**config.mk**
```make
export PLATFORM = asap7
export DESIGN_NAME = joystick_conditioner
export DESIGN_NICKNAME = d
export VERILOG_FILES = /design/src/rtl/pong_input_pkg.sv /design/src/rtl/debounce_channel.sv /design/src/rtl/joystick_conditioner.sv
export SDC_FILE = /design/constraint.sdc
export NUM_CORES = 1
export LEC_CHECK = 0
export ABC_AREA = 1
export BUFFER_PORTS_ARGS = -buffer_cell BUFx2_ASAP7_75t_R
export CAP_MARGIN = 10
export CORE_MARGIN = 2
export CORE_UTILIZATION = 65
export CORNER = TC
export CTS_CLUSTER_DIAMETER = 30
export DETAILED_ROUTE_END_ITERATION = 10
export PLACE_DENSITY = 0.94
export SYNTH_ARGS = -nofsm -noshare
export SYNTH_HDL_FRONTEND = slang
export SYNTH_SLANG_ARGS = --single-unit
```
**constraint.sdc**
```tcl
# times in ps, capacitances in fF
create_clock -name clock -period 720 [get_ports clock]
set_input_delay 108 -clock clock [delete_from_list [all_inputs] [get_ports clock]]
set_output_delay 108 -clock clock [all_outputs]
set_load 1 [all_outputs]
```
**src/rtl/pong_input_pkg.sv**
```systemverilog
// Shared types and constants for the joystick input path.
package pong_input_pkg;

    typedef enum logic [1:0] {
        StReleased,
        StPressPend,
        StPressed,
        StReleasePend
    } deb_state_e;

    // Raw pin level when the stick is not pushed, for active-low wiring.
    localparam logic RawReleasedActiveLow = 1'b1;

    // 10 ms at 25 MHz.
    localparam int unsigned DefaultDebounceCycles = 250000;

endpackage

```
**src/rtl/debounce_channel.sv**
```systemverilog
// One joystick direction: 2-flop synchroniser, polarity normalisation, debounce FSM.
module debounce_channel
    import pong_input_pkg::*;
#(
    parameter int unsigned DEBOUNCE_CYCLES = DefaultDebounceCycles,
    parameter int unsigned CNT_W           = 18,
    parameter bit          RAW_ACTIVE_LOW  = 1'b1
) (
    input  logic clock,
    input  logic reset,
    input  logic raw_i,
    output logic db_d_o,
    output logic pulse_o
);

    if ((DEBOUNCE_CYCLES < 1) || (64'(DEBOUNCE_CYCLES) > (64'd1 << CNT_W))) begin : gen_cfg_err
        $error("debounce_channel: DEBOUNCE_CYCLES out of range for CNT_W");
    end

    localparam logic RelLevel = RAW_ACTIVE_LOW ? RawReleasedActiveLow : ~RawReleasedActiveLow;
    localparam logic [CNT_W-1:0] CntMax = CNT_W'(DEBOUNCE_CYCLES - 1);

    logic             sync1_q, sync2_q;
    logic             pressed;
    deb_state_e       state_q, state_d;
    logic [CNT_W-1:0] cnt_q, cnt_d;
    logic             pulse_q, pulse_d;

    assign pressed = RAW_ACTIVE_LOW ? ~sync2_q : sync2_q;

    always_comb begin
        state_d = state_q;
        cnt_d   = cnt_q;
        pulse_d = 1'b0;
        case (state_q)
            StReleased: begin
                if (pressed) begin
                    state_d = StPressPend;
                    cnt_d   = '0;
                end
            end
            StPressPend: begin
                if (!pressed) begin
                    state_d = StReleased;
                    cnt_d   = '0;
                end else if (cnt_q == CntMax) begin
                    state_d = StPressed;
                    cnt_d   = '0;
                    pulse_d = 1'b1;
                end else begin
                    cnt_d = cnt_q + 1'b1;
                end
            end
            StPressed: begin
                if (!pressed) begin
                    state_d = StReleasePend;
                    cnt_d   = '0;
                end
            end
            StReleasePend: begin
                if (pressed) begin
                    state_d = StPressed;
                    cnt_d   = '0;
                end else if (cnt_q == CntMax) begin
                    state_d = StReleased;
                    cnt_d   = '0;
                end else begin
                    cnt_d = cnt_q + 1'b1;
                end
            end
            default: begin
                state_d = StReleased;
                cnt_d   = '0;
            end
        endcase
    end

    always_ff @(posedge clock) begin
        if (reset) begin
            sync1_q <= RelLevel;
            sync2_q <= RelLevel;
            state_q <= StReleased;
            cnt_q   <= '0;
            pulse_q <= 1'b0;
        end else begin
            sync1_q <= raw_i;
            sync2_q <= sync1_q;
            state_q <= state_d;
            cnt_q   <= cnt_d;
            pulse_q <= pulse_d;
        end
    end

    // Next-state level so the top can register outputs on the same edge as the FSM.
    assign db_d_o  = (state_d == StPressed) || (state_d == StReleasePend);
    assign pulse_o = pulse_q;

endmodule

```
**src/rtl/joystick_conditioner.sv**
```systemverilog
// Per-player joystick front end: two debounced channels feeding the paddle's
// active-low controls, press pulses and a conflict flag.
module joystick_conditioner
    import pong_input_pkg::*;
#(
    parameter int unsigned DEBOUNCE_CYCLES = DefaultDebounceCycles,
    parameter int unsigned CNT_W           = 18,
    parameter bit          RAW_ACTIVE_LOW  = 1'b1
) (
    input  logic clock,
    input  logic reset,
    input  logic raw_up,
    input  logic raw_down,
    output logic control_up,
    output logic control_down,
    output logic press_up_pulse,
    output logic press_down_pulse,
    output logic conflict
);

    logic up_db_d, down_db_d;
    logic ctrl_up_q, ctrl_down_q, conflict_q;

    debounce_channel #(
        .DEBOUNCE_CYCLES(DEBOUNCE_CYCLES),
        .CNT_W          (CNT_W),
        .RAW_ACTIVE_LOW (RAW_ACTIVE_LOW)
    ) u_up (
        .clock  (clock),
        .reset  (reset),
        .raw_i  (raw_up),
        .db_d_o (up_db_d),
        .pulse_o(press_up_pulse)
    );

    debounce_channel #(
        .DEBOUNCE_CYCLES(DEBOUNCE_CYCLES),
        .CNT_W          (CNT_W),
        .RAW_ACTIVE_LOW (RAW_ACTIVE_LOW)
    ) u_down (
        .clock  (clock),
        .reset  (reset),
        .raw_i  (raw_down),
        .db_d_o (down_db_d),
        .pulse_o(press_down_pulse)
    );

    // Both pressed: release both controls so the paddle stops instead of picking a side.
    always_ff @(posedge clock) begin
        if (reset) begin
            ctrl_up_q   <= 1'b1;
            ctrl_down_q <= 1'b1;
            conflict_q  <= 1'b0;
        end else begin
            ctrl_up_q   <= ~(up_db_d & ~down_db_d);
            ctrl_down_q <= ~(down_db_d & ~up_db_d);
            conflict_q  <= up_db_d & down_db_d;
        end
    end

    assign control_up   = ctrl_up_q;
    assign control_down = ctrl_down_q;
    assign conflict     = conflict_q;

endmodule

```
**asap7_excerpts/config.mk**
```make
# Excerpt of asap7/config.mk
# The design's config.mk overrides what is set with ?=.
export DONT_USE_CELLS          = *x1p*_ASAP7* *xp*_ASAP7*
export DONT_USE_CELLS          += SDF* ICG*
export IO_PLACER_H             ?= M4
export IO_PLACER_V             ?= M5
export MIN_ROUTING_LAYER       ?= M2
export MIN_CLK_ROUTING_LAYER   ?= M4
export MAX_ROUTING_LAYER       ?= M7
```
**asap7_excerpts/tech.lef**
```lef
# Excerpt of asap7/lef/asap7_tech_1x_201209.lef
LAYER M1
  TYPE ROUTING ;
  DIRECTION VERTICAL ;
  PITCH 0.036 ;
  WIDTH 0.018 ;
END M1
LAYER M2
  TYPE ROUTING ;
  DIRECTION HORIZONTAL ;
  WIDTH 0.018 ;
  PITCH 0.045 0.036 ;
END M2
LAYER M3
  TYPE ROUTING ;
  DIRECTION VERTICAL ;
  PITCH 0.036 ;
  WIDTH 0.018 ;
END M3
LAYER M4
  TYPE ROUTING ;
  DIRECTION HORIZONTAL ;
  PITCH 0.048 ;
  WIDTH 0.024 ;
END M4
LAYER M5
  TYPE ROUTING ;
  DIRECTION VERTICAL ;
  PITCH 0.048 ;
  WIDTH 0.024 ;
END M5
LAYER M6
  TYPE ROUTING ;
  DIRECTION HORIZONTAL ;
  PITCH 0.064 ;
  WIDTH 0.032 ;
END M6
LAYER M7
  TYPE ROUTING ;
  DIRECTION VERTICAL ;
  PITCH 0.064 ;
  WIDTH 0.032 ;
  TYPE ROUTING ;
  DIRECTION VERTICAL ;
END M7
# Excerpt of asap7/lef/asap7sc7p5t_28_R_1x_220121a.lef
SITE asap7sc7p5t
  CLASS CORE ;
  SIZE 0.054 BY 0.270 ;
END asap7sc7p5t
```
**asap7_excerpts/setRC.tcl**
```tcl
# Excerpt of asap7/setRC.tcl
# Resistance in kohm and capacitance in fF, per um of wire. Final timing uses extracted values instead.
set_layer_rc -layer M2 -resistance 4.62311E-02 -capacitance 1.84542E-01
set_layer_rc -layer M3 -resistance 3.63251E-02 -capacitance 1.53955E-01
set_layer_rc -layer M4 -resistance 2.03083E-02 -capacitance 1.89434E-01
set_layer_rc -layer M5 -resistance 1.93005E-02 -capacitance 1.71593E-01
set_layer_rc -layer M6 -resistance 1.18619E-02 -capacitance 1.76146E-01
set_layer_rc -layer M7 -resistance 1.25311E-02 -capacitance 1.47030E-01
set_wire_rc -signal -resistance 3.23151E-02 -capacitance 1.73323E-01
set_wire_rc -clock -resistance 5.13971E-02 -capacitance 1.44549E-01
```
**asap7_excerpts/cells.lib**
```liberty
/* Excerpt of the cell library that the flow read, with its values unchanged. It holds, for a
   selection of cell families, the type with the most instances after synthesis. It also covers part
   of the worst setup path after layout. Some of that path's arcs have their delay table, with only
   the index points near the path's slews and loads. Where several tables fit an arc's edges, the
   slowest sets its delay; tables that set no delay on this path are left out. Further tables are
   examples, with their first few index points only. All files have the units and conditions of the
   first. Other cells, attributes and tables are omitted. */
/* asap7/lib/NLDM/asap7sc7p5t_AO_RVT_TT_nldm_211120.lib.gz */
library (asap7sc7p5t_AO_RVT_TT_nldm_211120) {
  delay_model : table_lookup;
  capacitive_load_unit (1,ff);
  leakage_power_unit : "1pW";
  time_unit : "1ps";
  voltage_unit : "1V";
  nom_temperature : 25;
  nom_voltage : 0.7;
  operating_conditions (PVT_0P7V_25C) {
    process : 1;
    temperature : 25;
    voltage : 0.7;
  }
  lu_table_template (delay_template_7x7_x1) {
    variable_1 : input_net_transition;
    variable_2 : total_output_net_capacitance;
  }
  cell (AOI21x1_ASAP7_75t_R) {
    area : 0.11664;
    pin (Y) {
      direction : output;
      function : "(!A1 * !B) + (!A2 * !B)";
      timing () {
        related_pin : "B";
        timing_sense : negative_unate;
        timing_type : combinational;
        when : "(A1 * !A2)";
        cell_rise (delay_template_7x7_x1) {
          index_1 ("80, 160");
          index_2 ("0.36, 0.72, 1.44");
          values ( \
            "21.7051, 24.8988, 30.3837", \
            "28.1571, 32.4026, 39.7459" \
          );
        }
      }
    }
    pin (A1) {
      direction : input;
      capacitance : 1.11252;
      rise_capacitance : 1.09883;
      fall_capacitance : 1.11252;
    }
    pin (A2) {
      direction : input;
      capacitance : 0.963289;
      rise_capacitance : 0.963289;
      fall_capacitance : 0.962465;
    }
    pin (B) {
      direction : input;
      capacitance : 1.13437;
      rise_capacitance : 1.13437;
      fall_capacitance : 1.1324;
    }
  }
}
/* asap7/lib/NLDM/asap7sc7p5t_INVBUF_RVT_TT_nldm_220122.lib.gz */
library (asap7sc7p5t_INVBUF_RVT_TT_nldm_211120) {
  lu_table_template (delay_template_7x7_x1) {
    variable_1 : input_net_transition;
    variable_2 : total_output_net_capacitance;
  }
  cell (BUFx2_ASAP7_75t_R) {
    area : 0.0729;
    pin (Y) {
      direction : output;
      function : "A";
      timing () {
        related_pin : "A";
        timing_sense : positive_unate;
        timing_type : combinational;
        cell_fall (delay_template_7x7_x1) {
          index_1 ("5, 10");
          index_2 ("11.52, 23.04");
          values ( \
            "36.4587, 55.2937", \
            "38.1668, 57.0363" \
          );
        }
      }
    }
    pin (A) {
      direction : input;
      capacitance : 0.534279;
      rise_capacitance : 0.534279;
      fall_capacitance : 0.53423;
    }
  }
  cell (INVx1_ASAP7_75t_R) {
    area : 0.04374;
    leakage_power () {
      value : 51.1588;
    }
    pin (Y) {
      direction : output;
      function : "!A";
      timing () {
        related_pin : "A";
        timing_sense : negative_unate;
        timing_type : combinational;
        cell_rise (delay_template_7x7_x1) {
          index_1 ("80, 160");
          index_2 ("5.76, 11.52, 23.04");
          values ( \
            "54.3196, 77.9532, 123.03", \
            "74.7708, 106.1, 154.007" \
          );
        }
      }
    }
    pin (A) {
      direction : input;
      capacitance : 0.619928;
      rise_capacitance : 0.619928;
      fall_capacitance : 0.619647;
    }
  }
}
/* asap7/lib/NLDM/asap7sc7p5t_OA_RVT_TT_nldm_211120.lib.gz */
library (asap7sc7p5t_OA_RVT_TT_nldm_211120) {
  lu_table_template (delay_template_7x7_x1) {
    variable_1 : input_net_transition;
    variable_2 : total_output_net_capacitance;
  }
  cell (OAI21x1_ASAP7_75t_R) {
    area : 0.11664;
    pin (Y) {
      direction : output;
      function : "(!A1 * !A2) + (!B)";
      timing () {
        related_pin : "B";
        timing_sense : negative_unate;
        timing_type : combinational;
        when : "(!A1 * A2)";
        cell_fall (delay_template_7x7_x1) {
          index_1 ("160, 320");
          index_2 ("5.76, 11.52");
          values ( \
            "59.5788, 85.2036", \
            "78.2367, 112.787" \
          );
        }
      }
    }
    pin (A1) {
      direction : input;
      capacitance : 1.1124;
      rise_capacitance : 1.1124;
      fall_capacitance : 1.09705;
    }
    pin (A2) {
      direction : input;
      capacitance : 0.952497;
      rise_capacitance : 0.952497;
      fall_capacitance : 0.952422;
    }
    pin (B) {
      direction : input;
      capacitance : 1.25069;
      rise_capacitance : 1.24855;
      fall_capacitance : 1.25069;
    }
  }
}
/* asap7/lib/NLDM/asap7sc7p5t_SEQ_RVT_TT_nldm_220123.lib */
library (asap7sc7p5t_SEQ_RVT_TT_nldm_220123) {
  power_lut_template (passive_power_template_7x1) {
    variable_1 : input_transition_time;
  }
  cell (DFFHQNx1_ASAP7_75t_R) {
    area : 0.2916;
    leakage_power () {
      value : 229.737;
    }
    pin (QN) {
      direction : output;
      function : "IQN";
    }
    pin (CLK) {
      direction : input;
      capacitance : 0.474736;
      rise_capacitance : 0.474467;
      fall_capacitance : 0.474736;
      internal_power () {
        when : "(!D * !QN)";
        fall_power (passive_power_template_7x1) {
          index_1 ("5, 10, 20");
          values ( \
            "0.573837, 0.570405, 0.564506" \
          );
        }
      }
    }
    pin (D) {
      direction : input;
      capacitance : 0.558822;
      rise_capacitance : 0.558822;
      fall_capacitance : 0.555706;
    }
    ff (IQN,IQNN) {
      clocked_on : "CLK";
      next_state : "!D";
    }
  }
}
/* asap7/lib/NLDM/asap7sc7p5t_SIMPLE_RVT_TT_nldm_211120.lib.gz */
library (asap7sc7p5t_SIMPLE_RVT_TT_nldm_211120) {
  power_lut_template (power_template_7x7_x1) {
    variable_1 : input_transition_time;
    variable_2 : total_output_net_capacitance;
  }
  cell (NAND2x1_ASAP7_75t_R) {
    area : 0.08748;
    leakage_power () {
      value : 91.2355;
    }
    pin (Y) {
      direction : output;
      function : "(!A) + (!B)";
      internal_power () {
        related_pin : "B";
        rise_power (power_template_7x7_x1) {
          index_1 ("5, 10, 20");
          index_2 ("0.72, 1.44");
          values ( \
            "0.193895, 0.201608", \
            "0.186267, 0.19231", \
            "0.178721, 0.183319" \
          );
        }
      }
    }
    pin (A) {
      direction : input;
      capacitance : 0.990183;
      rise_capacitance : 0.990183;
      fall_capacitance : 0.953971;
    }
    pin (B) {
      direction : input;
      capacitance : 0.990331;
      rise_capacitance : 0.988843;
      fall_capacitance : 0.990331;
    }
  }
  cell (NOR2x1_ASAP7_75t_R) {
    area : 0.08748;
    leakage_power () {
      value : 82.0628;
    }
    pin (Y) {
      direction : output;
      function : "(!A * !B)";
    }
    pin (A) {
      direction : input;
      capacitance : 1.00136;
      rise_capacitance : 0.963743;
      fall_capacitance : 1.00136;
    }
    pin (B) {
      direction : input;
      capacitance : 1.01718;
      rise_capacitance : 1.01718;
      fall_capacitance : 1.01471;
    }
  }
}
```
Word-level counts from Yosys, hierarchy flattened --
Cells that the tools add are included.
Word-level totals: input bits 4, output and inout bits 5, bits in registers 49
Operators by class: bitwise logic cells 9, add/sub/neg operators 2, mux-type cells 28, reductions and logical operators 8, equal/unequal tests 16
Operators with widths (count):
- 18-bit two-way mux | 10
- 18-bit one-hot mux with 4 select lines | 2
- 18-bit by 1-bit adder with 18-bit output (second input constant) | 2
- 18-bit == test (second input constant) | 2
- 2-bit two-way mux | 12
- 2-bit == test (second input constant) | 8
- 2-bit one-hot mux with 4 select lines | 2
- 1-bit NOT | 6
- 3-bit OR reduction | 2
- 2-bit by 1-bit == test with 1-bit output (second input constant) | 2
- 2-bit zero test | 2
- 2-bit by 1-bit inequality test with 1-bit output (second input constant) | 2
- 2-bit inequality test (second input constant) | 2
- 2-bit AND reduction | 2
- 1-bit AND | 3
- 1-bit logical OR | 2
- 1-bit two-way mux | 2

Logic depth before layout (Yosys ltp) --
depth in word-level cells 9, mapped depth 10, gate-level depth less buffers 9

Hierarchy --
A second synthesis with hierarchy kept.
Second synthesis, totals: cells, all modules 379, area total of the unflattened synthesis 44.513 um^2
Modules (own cells, without submodules):
- debounce_channel | instances 2, cells each 183, area an instance 21.433 um^2, seq. area each 6.707 um^2
- joystick_conditioner | instances 1, cells each 13, area an instance 1.648 um^2, seq. area each 0.875 um^2

Worst setup path before layout --
OpenSTA, ideal clock, no wires.
kind flip-flop to flip-flop, start point register u_down.cnt_q[0], end point register u_down.cnt_q[15], setup time 20.5 ps, period minus slack after synthesis 253.8 ps, slack 466.2 ps, stages on the path, launching flop included 9, data arrival time 233.3 ps, path through DFFHQNx1 > NOR2x2 > NAND2x2 > NOR2x2 > NAND2x2 > INVx4 > NAND2x1 > AOI22x1 > NOR2x2
On the way: cells in the longest elaborated chain, start to end 4, elaborated cells on any way between the ends 6, those cells by class add/sub: 1; eq/ne: 1; mux: 4
RTL lines:
- start: declaration | line debounce_channel.sv:26 | logic [CNT_W-1:0] cnt_q, cnt_d;
- start signal: assignment | line debounce_channel.sv:89 | cnt_q <= cnt_d;
- 18-bit by 1-bit adder with 18-bit output or 18-bit == test (tied branches)
- 18-bit two-way mux (*) | line debounce_channel.sv:46, debounce_channel.sv:64
- 18-bit two-way mux (on tied branches) | line debounce_channel.sv:61, debounce_channel.sv:43
- 18-bit one-hot mux with 4 select lines (*) | line debounce_channel.sv:35 | case (state_q)
Mark *: on every way between the ends. The rest lies on a longest branch, timed or not. A chain may end at the register's enable or synchronous reset.

Use of the excerpt's cells after synthesis --
Cells by type:
- NAND2x1 | count 63, area 5.511 um^2
- DFFHQNx1 | count 49, area 14.288 um^2
- NOR2x1 | count 36, area 3.149 um^2
- INVx1 | count 36, area 1.575 um^2
- AOI21x1 | count 26, area 3.033 um^2
- OAI21x1 | count 15, area 1.750 um^2
- BUFx2 | count 5, area 0.364 um^2
- other types (23) | count 131, area 15.090 um^2
- all cells | count 361, area 44.761 um^2

Worst setup path after layout, arc by arc --
With extracted wires. A load is pins plus wire; the timer also models wire resistance, so a delay can differ from the table's value at that load.
Launch: kind input port to flip-flop, arrival at the input port 108.0 ps
Arcs:
- BUFx2 | timing arc A to Y, transitions fall to fall, wire delay to the input 0.1 ps, slew at the input 0.3 ps, fanout 23, load capacitance 20.80 fF, arc delay 48.1 ps, output arrival 156.2 ps
- INVx1 | timing arc A to Y, transitions fall to rise, wire delay to the input 3.3 ps, slew at the input 80.8 ps, fanout 22, load capacitance 22.41 fF, arc delay 118.0 ps, output arrival 277.5 ps
- OAI21x1 | timing arc B to Y, transitions rise to fall, wire delay to the input 1.0 ps, slew at the input 213.9 ps, fanout 4, load capacitance 5.89 fF, arc delay 66.3 ps, output arrival 344.8 ps
- AOI21x1 | timing arc B to Y, transitions fall to rise, wire delay to the input 0.5 ps, slew at the input 81.5 ps, fanout 1, load capacitance 0.62 fF, arc delay 24.1 ps, output arrival 369.4 ps
At the end point: data arrival time 369.4 ps, required time 761.5 ps, slack 392.1 ps

==> metrics.cfg <==
[run_status]
outcome = finished clean

[yosys]
synth_warnings = 1
yosysTopAreaCell = DFFHQNx1
synthArstFlopShare = 0
synth.cell_area_um2 = 44.8
netlist_top_cells_count = NAND2x1 (63), DFFHQNx1 (49), INVx1 (36), NOR2x1 (36), AOI21x1 (26)
synth.most_common_cell = NAND2x1
synth_area_leaders = DFFHQNx1 (32%), NAND2x1 (12%), NOR2x1 (7.0%), AOI21x1 (6.8%), AO21x1 (3.9%)
synth.yosys.seq_area_share = 0.319
synth_ff_type = DFFHQNx1
synth_cell_types = 30
syn_nets = 365
ys_ff_latch = 49
synth.avg_cell_area_um2 = 0.124
synthCells = 361
synth_top_area_frac = 0.319

[route]
drt-initial-drc-count = 53
via_per_inst = 6.61
vias = 2814
postRouteAntennaNets = 0
route.detailed.drc = 0
wl_per_cell_um = 1.60
drtPass1Iterations = 2
drt_wl_total_um = 682

[critical_path]
required_ps = 762
worstReg2RegStart = u_up.cnt_q[14]
crit_chain = BUFx2, INVx1, OAI21x1, AOI21x1
worstReg2RegEnd = u_up.cnt_q[13]
max_stage_delay_ps = 118
arrival_ps = 369
crit_path_top_delay_cell = INVx1
start_kind = primary input
criticalPathCategory = in2reg
cp_max_fo = 23
r2r_setup_slack_ps = 411
critPathCaptureType = register
rr_worst_depth = 6

[power]
p_int_uw = 105
power_switching_uw = 30.8
powerDensity_nw_per_um2 = 2900
p_leak_nw = 39.7
p_sw_frac = 0.227
power_frac_comb = 0.041
vdd_ir_drop_max_uv = 1180
p_clk_frac = 0.366
power_frac_seq = 0.593

[floorplanning]
start_util = 0.673
dieHeight_um = 12.3
dieArea_um2 = 151
pin_count = 9
coreArea_um2 = 66.5
rows = 30
die_x_um = 12.3

[worst_hold_path]
worstHoldStart = u_down.sync1_q
hold_class = reg2reg
hold_depth = 1
hold_path_end = u_down.sync2_q

[layout]
nets = 369
seq_area_um2 = 14.3
syn2layout_area_growth_pct = 4.43
drive_above_1_share = 0.202
nFillCells = 326
diodes = 0
instances_no_fill = 426
multiInputGateArea_um2 = 27.0

[clocking]
tritoncts = done
cts.repair.resized = 0
clock_latency_ps = 59
postCtsSetupBuffers = 0
clock-sinks = 49
hold_buffers = 0
clockBufferDepth = 2
root_buffer = BUFx2
numCtsBuffers = 5
htree_levels = 2
path_clk_slew_ps = 44

[place]
pre_cts_slack_ps = 329
dp.cells = 418
gp_congestion = 0.574
numPortBuffers = 8
post-dp-hpwl_um = 504

[global_routing]
grt_pass1_wl_um = 1170
first_global_vias = 2668
overflow = 0
grt_usage = 0.0576
grt_max_degree = 24

[sta]
fin_ws_ps = 392
period_minus_slack_ps = 328
hold_ws_ps = 45.5
setup_viol = 0
finalHoldViolations = 0
clock-skew-final_ps = 6.63
drv_slew = 0
fin_tns_setup_ps = 0
finalCritPeriodShare = 0.455
slew_headroom = 0.329
rsz0062_at_grt = false
fmax_mhz = 3050
worst_slew_pin_slew_ps = 215

[job]
maxCapViolCount = 0

-- cell type report --
class	instances	area share
Multi-Input combinational cell	256	0.579
Sequential cell	49	0.306
Inverter	45	0.0455
Tap cell	60	0.0374
Clock buffer	8	0.0203
Timing Repair Buffer	8	0.0125
-- sequential cells by signal, summed over array words and instances (netlist names) --
register and cells:
u_down.cnt_q 18, u_up.cnt_q 18, u_down.state_q 2, u_up.state_q 2, conflict 1, control_down 1
control_up 1, u_down.pulse_o 1, u_down.sync1_q 1, u_down.sync2_q 1, u_up.pulse_o 1, u_up.sync1_q 1
u_up.sync2_q 1
-- per-layer routing --
metal	routed length (um)	GRT usage	vias to the layer above
M1	-	-	1163
M2	274	0.131	1529
M3	341	0.117	116
M4	57	0.0180	6
M5	9	0.0127	0
M6	0	0	0
M7	0	0	-
-- how the worst max path moves through the flow --
stage | slack, ps | start | to | depth (start not counted)
after floorplan | 466 | u_down.cnt_q[0] | u_down.cnt_q[15] | 8
after global placement | 330 | reset | u_up.cnt_q[13] | 4
after global routing | 387 | reset | u_up.cnt_q[13] | 4
after detailed placement | 329 | reset | u_up.cnt_q[13] | 4
after CTS | 391 | reset | u_up.cnt_q[13] | 4
final | 392 | reset | u_up.cnt_q[13] | 4
-- power by group through the flow --
stage	clock network (mW)	registers [mW]	logic [mW]
after floorplan	0	0.0841	0.00538
after global placement	0	0.0842	0.00552
after global routing	0.0520	0.0805	0.00581
final	0.0496	0.0805	0.00559
after CTS	0.0498	0.0805	0.00561
after detailed placement	0	0.0842	0.00561
-- kinds of logic after synthesis --
| family | count (synthesis) | share of synthesized area |
|---|---|---|
| compound gates | 75 | 0.185 |
| xor+xnor | 6 | 0.0215 |
| buf+inv | 56 | 0.0765 |
| simple gates | 175 | 0.398 |
| flops | 49 | 0.319 |
-- cell usage in the layout, fill, tap and decap left out --
master / netlist / layout
OR3x1: 16 / 16
NAND2x2: 7 / 7
XOR2x2: 3 / 3
AOI221x1: 1 / 1
XNOR2x2: 3 / 3
AND4x1: 3 / 3
OA21x2: 6 / 6
NAND3x1: 8 / 8
NOR3x1: 6 / 6
INVx1: 36 / 36
OA211x2: 3 / 3
DFFHQNx1: 49 / 49
AND2x2: 14 / 14
INVx4: 1 / 1
OR2x2: 3 / 3
NOR2x1: 36 / 36
AOI21x1: 26 / 26
OAI21x1: 15 / 15
INVx2: 8 / 8
AO21x1: 20 / 20
AND3x1: 9 / 9
NAND3x2: 2 / 2
AOI22x1: 4 / 4
BUFx2: 5 / 15
NOR3x2: 1 / 1
BUFx24: 0 / 1
NOR2x2: 7 / 7
NAND2x1: 63 / 63
-- stage by stage --
stage,power [mW],area (um2),utilization
floorplan,0.0895,44.8,-
global route,0.138,46.7,0.703
CTS,0.136,46.7,0.703
global placement,0.0897,45.8,0.689
finish,0.136,46.7,0.703
detailed placement,0.0898,45.8,0.689
-- worst max-delay path: cells and delay by family --
kind	cells	cell delay, ps
buffers and inverters	2	166
AOI/OAI and AO/OA	2	90
Note: power is estimated with default switching activity, not from simulation.
